`src/rtl/fetch_unit.sv`:
```
// fetch_unit: PC/IR fetch stage with one outstanding IMEM read, timeout and halt.
// Ports: CLK/RST_F, controller FETCH/PC_*/BR_SEL, IMEM_* handshake, IR/PC/status outputs.
module fetch_unit #(
  parameter int ADDR_W  = 16,
  parameter int TIMEOUT = 16
) (
  input  logic              CLK,
  input  logic              RST_F,
  input  logic              FETCH,
  input  logic              PC_WRITE,
  input  logic              PC_SEL,
  input  logic              BR_SEL,
  input  logic              PC_RST,
  input  logic              IMEM_ACK,
  input  logic [31:0]       IMEM_DATA,
  output logic              IMEM_REQ,
  output logic [ADDR_W-1:0] IMEM_ADDR,
  output logic [3:0]        OPCODE,
  output logic [3:0]        MM,
  output logic [31:0]       IR_OUT,
  output logic [ADDR_W-1:0] PC_OUT,
  output logic              IR_VALID,
  output logic              BUSY,
  output logic              FETCH_ERR,
  output logic              HALTED
);

  localparam int CW = $clog2(TIMEOUT + 1);

  typedef enum logic [1:0] {
    IDLE,
    REQ,
    DONE
  } state_t;

  state_t            state;
  state_t            state_d;
  logic [ADDR_W-1:0] pc;
  logic [ADDR_W-1:0] pc_d;
  logic [ADDR_W-1:0] pc_upd;
  logic [ADDR_W-1:0] pc_nx;
  logic [ADDR_W-1:0] tgt;
  logic [ADDR_W-1:0] off;
  logic [ADDR_W-1:0] addr;
  logic [ADDR_W-1:0] addr_d;
  logic [31:0]       ir;
  logic [31:0]       ir_d;
  logic [CW-1:0]     cnt;
  logic [CW-1:0]     cnt_d;
  logic              err;
  logic              err_d;
  logic              halt;
  logic              halt_d;

  always_ff @(posedge CLK or negedge RST_F) begin
    if (!RST_F) state <= IDLE;
    else        state <= state_d;
  end

  always_ff @(posedge CLK or negedge RST_F) begin
    if (!RST_F) begin
      pc   <= '0;
      ir   <= '0;
      addr <= '0;
      cnt  <= '0;
      err  <= 1'b0;
      halt <= 1'b0;
    end else begin
      pc   <= pc_d;
      ir   <= ir_d;
      addr <= addr_d;
      cnt  <= cnt_d;
      err  <= err_d;
      halt <= halt_d;
    end
  end

  always_comb begin
    state_d = state;
    pc_d    = pc;
    ir_d    = ir;
    addr_d  = addr;
    cnt_d   = cnt;
    err_d   = err;
    halt_d  = halt;
    // Sign-extend IR[15:0] into the PC width.
    for (int i = 0; i < ADDR_W; i++)
      off[i] = ir[(i < 16) ? i : 15];
    tgt    = BR_SEL ? ir[ADDR_W-1:0] : pc + off;
    pc_upd = (PC_WRITE && PC_SEL) ? tgt : pc;
    pc_nx  = PC_RST ? '0 : pc_upd;
    unique case (state)
      IDLE: begin
        pc_d = pc_nx;
        if (FETCH && !halt) begin
          state_d = REQ;
          addr_d  = pc_nx;
          cnt_d   = '0;
        end
      end
      REQ: begin
        if (IMEM_ACK) begin
          ir_d    = IMEM_DATA;
          pc_d    = pc + ADDR_W'(1);
          state_d = DONE;
          if (IMEM_DATA[31:28] == 4'hF) halt_d = 1'b1;
        end else if (cnt == CW'(TIMEOUT - 1)) begin
          err_d   = 1'b1;
          state_d = IDLE;
        end else begin
          cnt_d = cnt + CW'(1);
        end
      end
      DONE: begin
        pc_d    = pc_nx;
        state_d = IDLE;
      end
      default: state_d = IDLE;
    endcase
    // Synchronous clear wins over branch load and increment.
    if (PC_RST) pc_d = '0;
  end

  assign IMEM_REQ  = (state == REQ);
  assign IMEM_ADDR = addr;
  assign IR_VALID  = (state == DONE);
  assign BUSY      = (state != IDLE);
  assign OPCODE    = ir[31:28];
  assign MM        = ir[27:24];
  assign IR_OUT    = ir;
  assign PC_OUT    = pc;
  assign FETCH_ERR = err;
  assign HALTED    = halt;

endmodule

```
`config.mk`:
```
export PLATFORM = ihp-sg13g2
export DESIGN_NAME = fetch_unit
export DESIGN_NICKNAME = d
export VERILOG_FILES = /design/src/rtl/fetch_unit.sv
export SDC_FILE = /design/constraint.sdc
export NUM_CORES = 1
export LEC_CHECK = 0
export BUFFER_PORTS_ARGS = -buffer_cell sg13g2_buf_2
export CORE_MARGIN = 20
export CORE_UTILIZATION = 31
export DETAILED_ROUTE_END_ITERATION = 8
export PLACE_DENSITY = 0.51
export SLEW_MARGIN = 10
export SYNTH_ARGS = -nofsm -noshare
export SYNTH_HDL_FRONTEND = slang
export SYNTH_SLANG_ARGS = --single-unit
```
`constraint.sdc`:
```
create_clock -name CLK -period 2.1 [get_ports CLK]
set_input_delay 0.42 -clock CLK [delete_from_list [all_inputs] [get_ports CLK]]
set_output_delay 0.42 -clock CLK [all_outputs]
set_load 0.005 [all_outputs]
```
# After elaboration in Yosys (flattened, before gate mapping)
# Index checks and enable logic that the tools add are counted.
dict set report totals {
  ff_bits 73
  latchBits 0
  mem_bits_rw 0
  mem_bits_ro 0
  inputBits 40
  output_inout_bits 77
  wordCells 49
  memories 0
}
dict set report classes {
  add_sub_neg 3
  mul 0
  div_mod_pow 0
  order_cmp 0
  eq_ne 9
  n_shift 0
  n_mux 14
  n_bitwise 1
  n_reduce_logical 15
}
# op count
set ops {}
lappend ops {{two-way mux 16 bit} 5}
lappend ops {{one-hot mux 16 bit (2 select lines)} 1}
lappend ops {{adder 16 x 1 -> 16 bit (second input constant)} 1}
lappend ops {{adder 16 bit} 1}
lappend ops {{two-way mux 5 bit} 3}
lappend ops {{one-hot mux 5 bit (2 select lines)} 1}
lappend ops {{AND reduction 2 bit} 4}
lappend ops {{two-way mux 2 bit} 3}
lappend ops {{!= test 2 bit (second input constant)} 3}
lappend ops {{AND reduction 3 bit} 2}
lappend ops {{adder 5 x 1 -> 5 bit (second input constant)} 1}
lappend ops {{equality test 5 x 4 -> 1 bit (second input constant)} 1}
lappend ops {{equality test 4 bit (second input constant)} 1}
lappend ops {{one-hot mux 2 bit (2 select lines)} 1}
lappend ops {{AND reduction 4 bit} 1}
lappend ops {{nonzero test 2 bit} 2}
lappend ops {{!= test 3 x 2 -> 1 bit (second input constant)} 1}
lappend ops {{!= test 3 bit (second input constant)} 1}
lappend ops {{nonzero test 3 bit} 1}
lappend ops {{equality test 2 x 1 -> 1 bit (second input constant)} 1}
lappend ops {{equality test 2 bit (second input constant)} 1}
lappend ops {{logical AND 1 bit} 2}
lappend ops {{zero test 2 bit} 1}
lappend ops {{OR reduction 2 bit} 1}
lappend ops {{2 further kinds} 2}

# Depth between registers and ports, before layout
# Gate-level depths: netlist (run 1).
dict set report depth {
  depth_word 6
  depth_mapped 13
}

# Worst setup path after synthesis (run 1)
# No wires, ideal clock.
dict set report synth_timing {
  path_type {reg2reg}
  start {reg ir[5], in the netlist IR_OUT[5]}
  end {reg pc[14], in the netlist PC_OUT[14]}
  setup_time_ns 0.119
  t_arrival_ns 1.609
  t_required_ns 1.981
  slack_ns 0.372
  path_stages_with_launch 13
  synth_period_minus_slack_ns 1.728
  cell_sequence {dfrbpq_1 > buf_8 > a22oi_1 > nor3_1 > nor3_1 > a221oi_1 > buf_4 > a221oi_1 > o21ai_1 > mux2_1 > nand3b_1 > nand3_1 > a21o_1}
}
dict set report synth_between {
  elab_chain_len 6
}
# item line
set synth_rtl {}
lappend synth_rtl {{start: declaration} 46} ;# logic [31:0] ir;
lappend synth_rtl {{start signal: assignment} 70} ;# ir <= ir_d;
lappend synth_rtl {{adder 16 bit} 89} ;# tgt = BR_SEL ? ir[ADDR_W-1:0] : pc + off;
lappend synth_rtl {{two-way mux 16 bit} 89}
lappend synth_rtl {{two-way mux 16 bit} 90} ;# pc_upd = (PC_WRITE && PC_SEL) ? tgt : pc;
lappend synth_rtl {{two-way mux 16 bit} 91} ;# pc_nx = PC_RST ? '0 : pc_upd;
lappend synth_rtl {{one-hot mux 16 bit (2 select lines)} 92} ;# unique case (state)
lappend synth_rtl {{two-way mux 16 bit} 121} ;# if (PC_RST) pc_d = '0;
lappend synth_rtl {{end signal: assignment} 69} ;# pc <= pc_d;
lappend synth_rtl {{end: declaration} 38} ;# logic [ADDR_W-1:0] pc;
# No other way between the ends.
# A chain may end at the register's enable or synchronous reset.

# Final worst setup path (run 1)
dict set report layout_timing {
  start {reg pc[0], in the netlist PC_OUT[0]}
  end {reg addr[15], in the netlist IMEM_ADDR[15]}
}
dict set report layout_between {
  elab_chain_len 4
}
# item line
set layout_rtl {}
lappend layout_rtl {{adder 16 bit} 89}
lappend layout_rtl {{two-way mux 16 bit} 89}
lappend layout_rtl {{two-way mux 16 bit} 90}
lappend layout_rtl {{two-way mux 16 bit} 91}
lappend layout_rtl {{end signal: assignment} 71} ;# addr <= addr_d;
lappend layout_rtl {{end: declaration} 44} ;# logic [ADDR_W-1:0] addr;
# No other way between the ends.

==> results of run 1 <==
layout by cell type, fill, tap and decap left out, drive strengths merged, types with 5 or more instances in the layout:
cell and n:
nand2b 12, dfrbpq 73, mux2 52, nor3 15, o21ai 72, and3 5, nor2 51, nand2 52
a22oi 22, a21oi 33, inv 42, a221oi 12, buf 216, nand4 7, nand3 12, a21o 11
and2 10, or2 8
worst min path at each step:
stage	startpoint	to	slack, ns	cells after the start
3_3_place_gp	cnt[4]$_DFFE_PN0P_	cnt[4]$_DFFE_PN0P_	0.28	2
5_1_grt	IMEM_DATA[6]	IR_OUT[6]$_DFFE_PN0P_	0.25	2
6_report	IMEM_ADDR[9]$_DFFE_PN0P_	IMEM_ADDR[9]$_DFFE_PN0P_	0.28	2
2_1_floorplan	cnt[4]$_DFFE_PN0P_	cnt[4]$_DFFE_PN0P_	0.26	2
3_5_place_dp	IMEM_ADDR[9]$_DFFE_PN0P_	IMEM_ADDR[9]$_DFFE_PN0P_	0.28	2
4_1_cts	IMEM_DATA[4]	IR_OUT[4]$_DFFE_PN0P_	0.28	2
critical path, stage by stage, from the launching register on:
cell	delay [ns]
dfrbpq_1	0.21
a21o_1	0.16
a221oi_1	0.23
nand2b_1	0.13
a221oi_1	0.09
buf_2	0.13
a221oi_1	0.18
o21ai_1	0.09
buf_2	0.12
a21oi_2	0.10
o21ai_1	0.08
a221oi_1	0.20
o21ai_1	0.08
cell type report:
class                      count  area, sq um
fill                        1652        15700
clock inverter                 7         38.1
multi-input combinational    396         4160
inverter                      35          191
timing repair buffer         199         1680
sequential                    73         3580
clock buffer                  17          749
power by group through the flow:
| stage | clock network, mW | logic [mW] | registers [mW] |
|---|---|---|---|
| after global placement | 0 | 0.0931 | 1.89 |
| after global routing | 1.75 | 0.104 | 1.87 |
| after floorplan | 0 | 0.0279 | 1.89 |
| after CTS | 1.68 | 0.0948 | 1.88 |
| after detailed placement | 0 | 0.0944 | 1.89 |
| final | 1.65 | 0.0932 | 1.88 |
per-layer routing:
metal	vias to the layer above	wire length, um	global-route usage (%)
Metal1	2332	-	-
Metal2	2033	10200	15.8
Metal3	135	10600	12.2
Metal4	0	672	0.116
Metal5	-	0	0
sequential cells by signal, summed over array words and instances, names as in the netlist:
signal / count
IR_OUT: 32
cnt: 5
FETCH_ERR: 1
state: 2
IMEM_ADDR: 16
PC_OUT: 16
HALTED: 1
timing repair:
item | in CTS | in global routing
hold buffers | 0 | 0
setup buffers | 0 | 2
endpoints found under the setup margin | 0 | 9
gates resized for setup | 0 | 5
through the flow:
stage | hold WS [ns] | setup WS (ns) | power [mW] | instances
after global routing | 0.248 | -0.00607 | 3.73 | 727
after global placement | 0.279 | 0.144 | 1.99 | 701
after CTS | 0.285 | 0.102 | 3.65 | 725
after floorplan | 0.261 | 0.372 | 1.92 | 563
after detailed placement | 0.278 | 0.101 | 1.99 | 701
final | 0.282 | 0.171 | 3.62 | 727
kinds of logic after synthesis:
group / count (synthesis) / share of synthesized area, %
xor+xnor: 1 / 0.172
simple gates: 193 / 19.7
compound gates: 150 / 18.0
mux: 52 / 11.2
flops: 73 / 42.3
buf+inv: 94 / 8.62
==> impl_metrics.yaml, run 1 <==
routing:
  wl_per_cell_um: 29.6
  vias_per_cell: 6.19
  drt-total-wl_um: 21500
  drtIter0Drc: 240
  drc: 0
  firstDrtPassIters: 4
  antenna_left: 0
  num_vias: 4500
layout:
  stdcell_area_sq_um: 10400
  post-route-util_pct: 39.8
  antenna_cells: 0
  syn2layout_area_growth_pct: 23.1
  num-nets-final: 762
  drive_above_1_share_pct: 20.6
job:
  drv_cap: 0
global_routing:
  grt_pass1_vias: 4612
  grt_pass1_wl_um: 32700
  grt_overflow: 0
  grt_max_degree: 17
  grt_usage_pct: 6.92
  grt_antenna_before_repair: 0
outcome:
  status: "complete, but fails checks"
  violations: "max-fanout violations"
synthesis:
  yosysMostFrequentCell: "dfrbpq_1"
  synth_cells: 563
  synth_common_cells: "dfrbpq_1 (73), o21ai_1 (72), mux2_1 (52), nand2_1 (52), nor2_1 (50)"
  ys_seq_area_share_pct: 42.3
  ys_top_cells_by_area: "dfrbpq_1 (42%), mux2_1 (11%), o21ai_1 (7.7%)"
  synthFlopType: "dfrbpq_1"
  syn_area_sq_um: 8450
  syn_area_per_cell_sq_um: 15.0
  synthDistinctLibCells: 30
  yosysWarnings: 1
  yosysTopAreaCellShare_pct: 42.3
  syn_nets: 603
  synth_top_area_cell: "dfrbpq_1"
  ys_seq_elements: 73
critical_path:
  worstPathArrival_ns: 2.10
  cp-end-kind: "flop"
  rr_endpoint: "IMEM_ADDR[15]$_DFFE_PN0P_"
  worstSetupEndpoint: "IMEM_ADDR[15]$_DFFE_PN0P_"
  startpoint: "PC_OUT[0]$_DFFE_PN0P_"
  ff2ff_setup_slack_ns: 0.17
  worst-path-max-fanout: 6
  r2r_start: "PC_OUT[0]$_DFFE_PN0P_"
  path_class: "flop to flop"
  ff2ff_path_depth: 12
  worstSetupStartpointType: "flop"
  cp.required_ns: 2.27
floorplan:
  nWellTaps: 0
  die_w_um: 205
  pin_count: 117
  die-area_sq_um: 42000
  rows: 42
  start_util_pct: 32.3
  dieHeight_um: 205
  core_sq_um: 26100
sta:
  finalCritPeriodShare_pct: 91.8
  fmax_ghz: 0.518
  setup_violations: 0
  fin_crit_ns: 1.93
  drv_fanout: 1
  relSlewSlack_pct: 83.2
  hold_viol_final: 0
  fin_worst_skew_ns: 0.0104
  tns_ns: 0
  maxSlewViolCount: 0
  worst_pin_slew_ns: 0.421
pwr:
  power_frac_clock_pct: 45.6
  combPwrFrac_pct: 2.6
  vdd_drop_max_uv: 6400
  p_sw_mw: 0.559
  power_leakage_nw: 1040
  pwr_density_cell_nw_per_um2: 348
  p_int_mw: 3.06
  pwr-share-seq_pct: 51.8
  switching_share_pct: 15.4
clocking:
  cts.sinks: 73
  cts_buffers: 17
  htreeDepth: 4
  cts_root_buffer: "buf_8"
  path_clk_slew_ns: 0.03
  tritoncts: "built"
  clk_latency_ns: 0.30
  cts_buffer_depth: 2
place:
  gp_congestion: 0.561
  place_hpwl_um: 17400
  place_area_sq_um: 9570
  portBuffers: 116
worst_hold_path:
  hold_path.class: "flop to flop"
Power figures use the tool's default switching activity.
==> inputs of run 2 (changes only) <==
==> constraint.sdc (replaced) <==
create_clock -name CLK -period 1.8 [get_ports CLK]
set_input_delay 0.36 -clock CLK [delete_from_list [all_inputs] [get_ports CLK]]
set_output_delay 0.36 -clock CLK [all_outputs]
set_load 0.005 [all_outputs]
==> run 2 against run 1 <==
Effect of this change: the flow finishes with violations (max-fanout violations, negative setup slack); global-route usage up 0.13 points; setup slack worse by 0.26 ns; critical path depth up 1; power up 16%; fmax up 2.4%; register-to-register slack worse by 0.26 ns; sequential share of layout area down 1.7 points; utilization up 2.3 points; critical endpoint is now PC_OUT[14]$_DFFE_PN0P_.
==> impl_metrics.yaml, run 2 (synthesis gave the netlist of run 1 again) <==
outcome:
  status: "complete, but fails checks"
  violations: "max-fanout violations, negative setup slack"
routing:
  wl_per_cell_um: 28.1
  drc: 0
  antenna_left: 0
  num_vias: 4741
  drtIter0Drc: 220
  drt-total-wl_um: 22300
  firstDrtPassIters: 5
  vias_per_cell: 5.96
place:
  portBuffers: 116
  place_hpwl_um: 17800
  gp_congestion: 0.556
sta:
  finalCritPeriodShare_pct: 105
  hold_viol_final: 0
  fin_crit_ns: 1.88
  rsz0062_at_grt: "true"
  maxSlewViolCount: 0
  setup_violations: 13
  setup_ws_ns: -0.0843
  worst_pin_slew_ns: 0.331
  relSlewSlack_pct: 86.8
  fin_worst_skew_ns: 0.0143
  drv_fanout: 1
  tns_ns: -0.677
  fmax_ghz: 0.531
critical_path:
  cp_cell_sequence: "a21o_1 > a221oi_1 > nand2b_1 > a221oi_1 > buf_2 > a221oi_1 > o21ai_1 > buf_2 > buf_2 > a21o_1 > o21ai_1 > nand3_1 > a21o_1"
  worstSetupStartpointType: "flop"
  worstPathArrival_ns: 2.06
  rr_endpoint: "PC_OUT[14]$_DFFE_PN0P_"
  ff2ff_setup_slack_ns: -0.08
  worst-path-max-fanout: 5
  r2r_start: "PC_OUT[2]$_DFFE_PN0P_"
  cp-end-kind: "flop"
  slowest_stage: "a221oi_1"
  cp.required_ns: 1.98
  cpPeakStageDelay_ns: 0.21
  path_class: "flop to flop"
  ff2ff_path_depth: 13
layout:
  layout_common_cells: "buf_2 (134), buf_1 (132), o21ai_1 (72), dfrbpq_1 (66), mux2_1 (52)"
  largest_reg_flops: 32
  num-nets-final: 830
  final_common_cell: "buf_2"
  antenna_cells: 0
  post-route-util_pct: 42.0
  syn2layout_area_growth_pct: 30.1
  drive_above_1_share_pct: 22.3
pwr:
  power_frac_clock_pct: 45.4
  power_leakage_nw: 1000
  combPwrFrac_pct: 2.6
  p_int_mw: 3.57
  pwr_density_cell_nw_per_um2: 383
  vdd_drop_max_uv: 17300
  pwr-share-seq_pct: 52.0
  p_sw_mw: 0.640
  switching_share_pct: 15.2
global_routing:
  grt_overflow: 0
  grt_pass1_wl_um: 33400
  grt_antenna_before_repair: 0
  grt_max_degree: 17
  grt_pass1_vias: 4876
  grt_usage_pct: 7.05
floorplan:
  dieHeight_um: 205
  die-area_sq_um: 42000
  core_sq_um: 26100
  pin_count: 117
  nWellTaps: 0
  rows: 42
  start_util_pct: 32.3
  die_w_um: 205
clocking:
  cts_buffer_depth: 2
  clk_latency_ns: 0.31
  htreeDepth: 4
  tritoncts: "built"
  cts_buffers: 17
  cts.sinks: 73
  path_clk_slew_ns: 0.03
  cts_root_buffer: "buf_8"
  postCtsHoldBufs: 0
worst_hold_path:
  hold_depth: 2
  hp-start: "IMEM_DATA[4]"
  holdPathEnd: "IR_OUT[4]$_DFFE_PN0P_"
  hold_path.class: "input port to flop"
job:
  drv_cap: 0
-- run 2: changes by cell type in the layout (fill, tap and decap cells not counted) --
cell and delta:
buf_1 +60, nor4_1 -3, nor4_2 +3, nand2_1 -2, nor3_2 +1, nor3_1 -1
dfrbpq_1 -7, nor2_1 -4, nor2_2 +4, nand2_2 +2, a21oi_1 -2, a21oi_2 +2
buf_2 +8, dfrbpq_2 +7
-- run 2: metrics by stage --
| stage | setup slack (ns) | std cells | instance area [sq um] | total power [mW] | hold WS (ns) |
|---|---|---|---|---|---|
| detailed placement | -0.148 | 751 | 9930 | 2.32 | 0.279 |
| finish | -0.0843 | 795 | 11000 | 4.21 | 0.249 |
| global placement | -0.0957 | 751 | 9930 | 2.32 | 0.276 |
| floorplan | 0.0718 | 563 | 8450 | 2.24 | 0.261 |
| global route | -0.266 | 795 | 11000 | 4.34 | 0.180 |
| CTS | -0.0689 | 783 | 10800 | 4.25 | 0.223 |
-- run 2: layout make-up --
| cell class | count | area, sq um |
|---|---|---|
| Clock buffer | 17 | 749 |
| Clock inverter | 7 | 38.1 |
| Fill cell | 1683 | 15200 |
| Inverter | 35 | 191 |
| Multi-Input combinational cell | 396 | 4230 |
| Sequential cell | 73 | 3590 |
| Timing Repair Buffer | 267 | 2190 |
-- run 2: how the worst max path moves through the flow --
stage	start	end	depth (start not counted)
final	PC_OUT[2]$_DFFE_PN0P_	PC_OUT[14]$_DFFE_PN0P_	13
after global routing	IR_OUT[5]$_DFFE_PN0P_	PC_OUT[15]$_DFFE_PN0P_	14
after detailed placement	IR_OUT[2]$_DFFE_PN0P_	PC_OUT[14]$_DFFE_PN0P_	11
after floorplan	IR_OUT[5]$_DFFE_PN0P_	PC_OUT[14]$_DFFE_PN0P_	12
after CTS	PC_OUT[2]$_DFFE_PN0P_	PC_OUT[14]$_DFFE_PN0P_	12
after global placement	PC_OUT[0]$_DFFE_PN0P_	PC_OUT[14]$_DFFE_PN0P_	11
-- run 2: what timing repair did --
item / 4_1_cts / 5_1_grt
setup buffers: 8 / 12
gates resized for setup: 10 / 18
endpoints found under the setup margin: 14 / 19
pin swaps: 22 / 32
-- run 2: worst max-delay path: cells and delay by family (launching register included) --
| kind | cells | cell delay, ns |
|---|---|---|
| buffers and inverters | 3 | 0.31 |
| AOI/OAI and AO/OA | 8 | 1.02 |
| and+or+nand+nor | 2 | 0.24 |
| DFF | 1 | 0.19 |
-- run 2: routing by layer --
metal	wire length, um	GRT usage, %	vias up
Metal3	10600	12.3	143
Metal2	11000	16.2	2126
Metal1	-	-	2469
Metal5	42	0	-
Metal4	725	0.168	3
-- run 2: power groups by stage --
| stage | sequential, mW | clock, mW | combinational (mW) |
|---|---|---|---|
| 2_1_floorplan | 2.21 | 0 | 0.0325 |
| 3_3_place_gp | 2.21 | 0 | 0.109 |
| 3_5_place_dp | 2.21 | 0 | 0.111 |
| 4_1_cts | 2.19 | 1.95 | 0.111 |
| 5_1_grt | 2.19 | 2.03 | 0.122 |
| 6_report | 2.19 | 1.91 | 0.110 |
==> inputs of run 3 (changes only) <==
--- a/config.mk
+++ b/config.mk
@@ -5,11 +5,13 @@
 export SDC_FILE = /design/constraint.sdc
 export NUM_CORES = 1
 export LEC_CHECK = 0
+export ABC_AREA = 1
 export BUFFER_PORTS_ARGS = -buffer_cell sg13g2_buf_2
 export CORE_MARGIN = 20
 export CORE_UTILIZATION = 31
 export DETAILED_ROUTE_END_ITERATION = 8
-export PLACE_DENSITY = 0.51
+export GPL_ROUTABILITY_DRIVEN = 0
+export PLACE_DENSITY = 0.52
 export SLEW_MARGIN = 10
 export SYNTH_ARGS = -nofsm -noshare
 export SYNTH_HDL_FRONTEND = slang
==> run 3 against run 2 <==
Effect of this change: the run still ends with max-fanout violations, negative setup slack unresolved; cell count fell by 6.8%; sequential share of layout area rose by 2.5 points; setup slack improved by 0.043 ns; die area fell by 7.3%; highest routed layer is now Metal4.
==> impl_metrics.yaml, run 3 <==
clocking:
  clk_latency_ns: 0.30
  cts.sinks: 73
  postCtsHoldBufs: 0
  tritoncts: "built"
  cts_buffer_depth: 2
  path_clk_slew_ns: 0.03
  htreeDepth: 4
  cts_root_buffer: "buf_8"
  cts_buffers: 17
pwr:
  pwr-share-seq_pct: 49.9
  power_frac_clock_pct: 44.2
  vdd_drop_max_uv: 7760
  p_int_mw: 3.59
  combPwrFrac_pct: 5.9
  p_sw_mw: 0.734
  power_mw: 4.33
  power_leakage_nw: 897
  pwr_density_cell_nw_per_um2: 424
  switching_share_pct: 17.0
critical_path:
  cp.required_ns: 1.98
  worst-path-max-fanout: 3
  worstPathArrival_ns: 2.02
  cp-end-kind: "flop"
  worstSetupStartpointType: "flop"
  cp_cell_sequence: "nand2_2 > o21ai_1 > nand2_2 > nand2_2 > nand2_2 > nand3_1 > and2_2 > nand2_2 > nand2_2 > nand2b_2 > nand2b_2 > nand3_1 > nand2b_2 > nand3_1 > nand2b_2 > nand3_1 > nand2b_2 > nand2_2 > nand2b_2 > nand3_1 > a21oi_1 > nand2b_1"
  ff2ff_setup_slack_ns: -0.04
  cpPeakStageDelay_ns: 0.19
  path_common_cell: "nand2_2"
  path_class: "flop to flop"
  slowest_stage: "dfrbpq_2"
sta:
  worst_hold_slack_ns: 0.227
  tns_ns: -0.150
  fmax_ghz: 0.543
  hold_viol_final: 0
  finalCritPeriodShare_pct: 102
  setup_ws_ns: -0.0417
  relSlewSlack_pct: 86.8
  worst_pin_slew_ns: 0.331
  setup_violations: 5
  fin_worst_skew_ns: 0.00383
  fin_crit_ns: 1.84
  rsz0062_at_grt: "true"
  drv_fanout: 1
  maxSlewViolCount: 0
layout:
  antenna_cells: 0
  stdcell_area_sq_um: 10200
  layout_common_cells: "buf_2 (121), buf_1 (99), nand2_1 (75), dfrbpq_1 (69), o21ai_1 (68)"
  drive_above_1_share_pct: 31.7
  final_common_cell: "buf_2"
  num-nets-final: 776
  syn2layout_area_growth_pct: 32.8
  finalNonFillerCells: 741
  largest_reg_flops: 32
  nFillCells: 1536
  post-route-util_pct: 43.0
synthesis:
  synth_cells: 518
  yosysWarnings: 1
  syn_area_sq_um: 7680
  syn_area_per_cell_sq_um: 14.8
  synth_top_area_cell: "dfrbpq_1"
  synthDistinctLibCells: 31
  synth_common_cells: "nand2_1 (85), dfrbpq_1 (73), o21ai_1 (68), inv_1 (42), nor2_1 (35)"
  syn_nets: 558
  yosysMostFrequentCell: "nand2_1"
  ys_seq_area_share_pct: 46.6
  ys_top_cells_by_area: "dfrbpq_1 (47%), nand2_1 (8.0%), o21ai_1 (8.0%)"
  synthFlopType: "dfrbpq_1"
  yosysTopAreaCellShare_pct: 46.6
  ys_seq_elements: 73
floorplan:
  start_util_pct: 32.4
  dieHeight_um: 197
  die_w_um: 197
  rows: 40
  nWellTaps: 0
  core_sq_um: 23700
  pin_count: 117
  die-area_sq_um: 39000
global_routing:
  grt-busiest-layer: "Metal2"
  metal4_usage_pct: 0.0569
  grt_overflow: 0
  grt_antenna_before_repair: 0
  grt_pass1_wl_um: 28800
  grt_usage_pct: 6.66
  grt_use_metal3_pct: 10.9
  grtUsagemetal2_pct: 16.2
  grt_pass1_vias: 4238
  grt_max_degree: 17
routing:
  drc: 0
  antenna_left: 0
  wl_per_cell_um: 25.4
  firstDrtPassIters: 4
  drt-total-wl_um: 18800
  drtIter0Drc: 132
  vias_per_cell: 5.38
  num_vias: 3989
outcome:
  status: "complete, but fails checks"
  violations: "max-fanout violations, negative setup slack"
place:
  place_area_sq_um: 9150
  place_inst: 691
  dp_slack_ns: -0.0836
  portBuffers: 116
  place_hpwl_um: 15100
job:
  drv_cap: 0
worst_hold_path:
  hold_path.class: "input port to flop"
==> run 3: cell types whose count changed after synthesis, moves of 8 or more <==
cell / delta
nor2_2: +15
a21oi_1: -10
mux2_1: -29
nor2_1: -15
or2_1: -8
nand2_2: +27
inv_2: +19
a221oi_1: -12
a21o_1: -11
buf_1: -27
nor3_1: -14
nand2_1: +33
==> run 3: final cells by class <==
class | count | area, sq um | area share (%)
inverters | 67 | 464 | 4.55
repair buffers | 223 | 1890 | 18.5
multi-input cells | 354 | 3480 | 34.1
flip-flops and latches | 73 | 3580 | 35.1
clock inverters | 7 | 38.1 | 0.374
clock buffers | 17 | 749 | 7.35
==> run 3: path summary, 6_finish.rpt <==
path / to / cells after the start / startpoint
setup / recovery: IMEM_ADDR[14]$_DFFE_PN0P_ / 22 / PC_OUT[0]$_DFFE_PN0P_
hold / removal: IR_OUT[7]$_DFFE_PN0P_ / 3 / IMEM_DATA[7]
setup reg to reg: IMEM_ADDR[14]$_DFFE_PN0P_ / 22 / PC_OUT[0]$_DFFE_PN0P_
hold reg to reg: cnt[4]$_DFFE_PN0P_ / 2 / cnt[4]$_DFFE_PN0P_
max in group asynchronous: IR_OUT[13]$_DFFE_PN0P_ / 3 / RST_F
min in group asynchronous: IR_OUT[28]$_DFFE_PN0P_ / 1 / RST_F
==> run 3: logic make-up (layout without fill, tap and decap cells) <==
family | after synthesis | in the layout | synth area share (%)
simple gates | 216 | 216 | 24.5
compound gates | 104 | 104 | 12.6
buf+inv | 91 | 314 | 8.81
flops | 73 | 73 | 46.6
mux | 23 | 23 | 5.43
xor+xnor | 11 | 11 | 2.08
==> run 3: worst max-delay path, delay by kind of cell, from the launching register on <==
kind / cells / cell delay [ns]
simple gates: 20 / 1.30
flops: 1 / 0.19
compound gates: 2 / 0.22
==> run 3: power groups by stage <==
stage | clock [mW] | combinational [mW] | sequential, mW
after floorplan | 0 | 0.126 | 2.18
after global placement | 0 | 0.240 | 2.18
after detailed placement | 0 | 0.243 | 2.18
after CTS | 1.96 | 0.248 | 2.16
after global routing | 2.02 | 0.287 | 2.16
final | 1.91 | 0.256 | 2.16
==> run 3: layer usage <==
metal	up-vias	wire (um)
Metal3	47	8380
Metal1	2181	-
Metal5	-	0
Metal2	1761	10200
Metal4	0	231
==> run 3: timing repair <==
item,CTS,global route
gates resized for setup,4,16
setup buffers,22,10
pin swaps,5,10
endpoints found under the hold margin,0,0
setup endpoints to repair,6,17
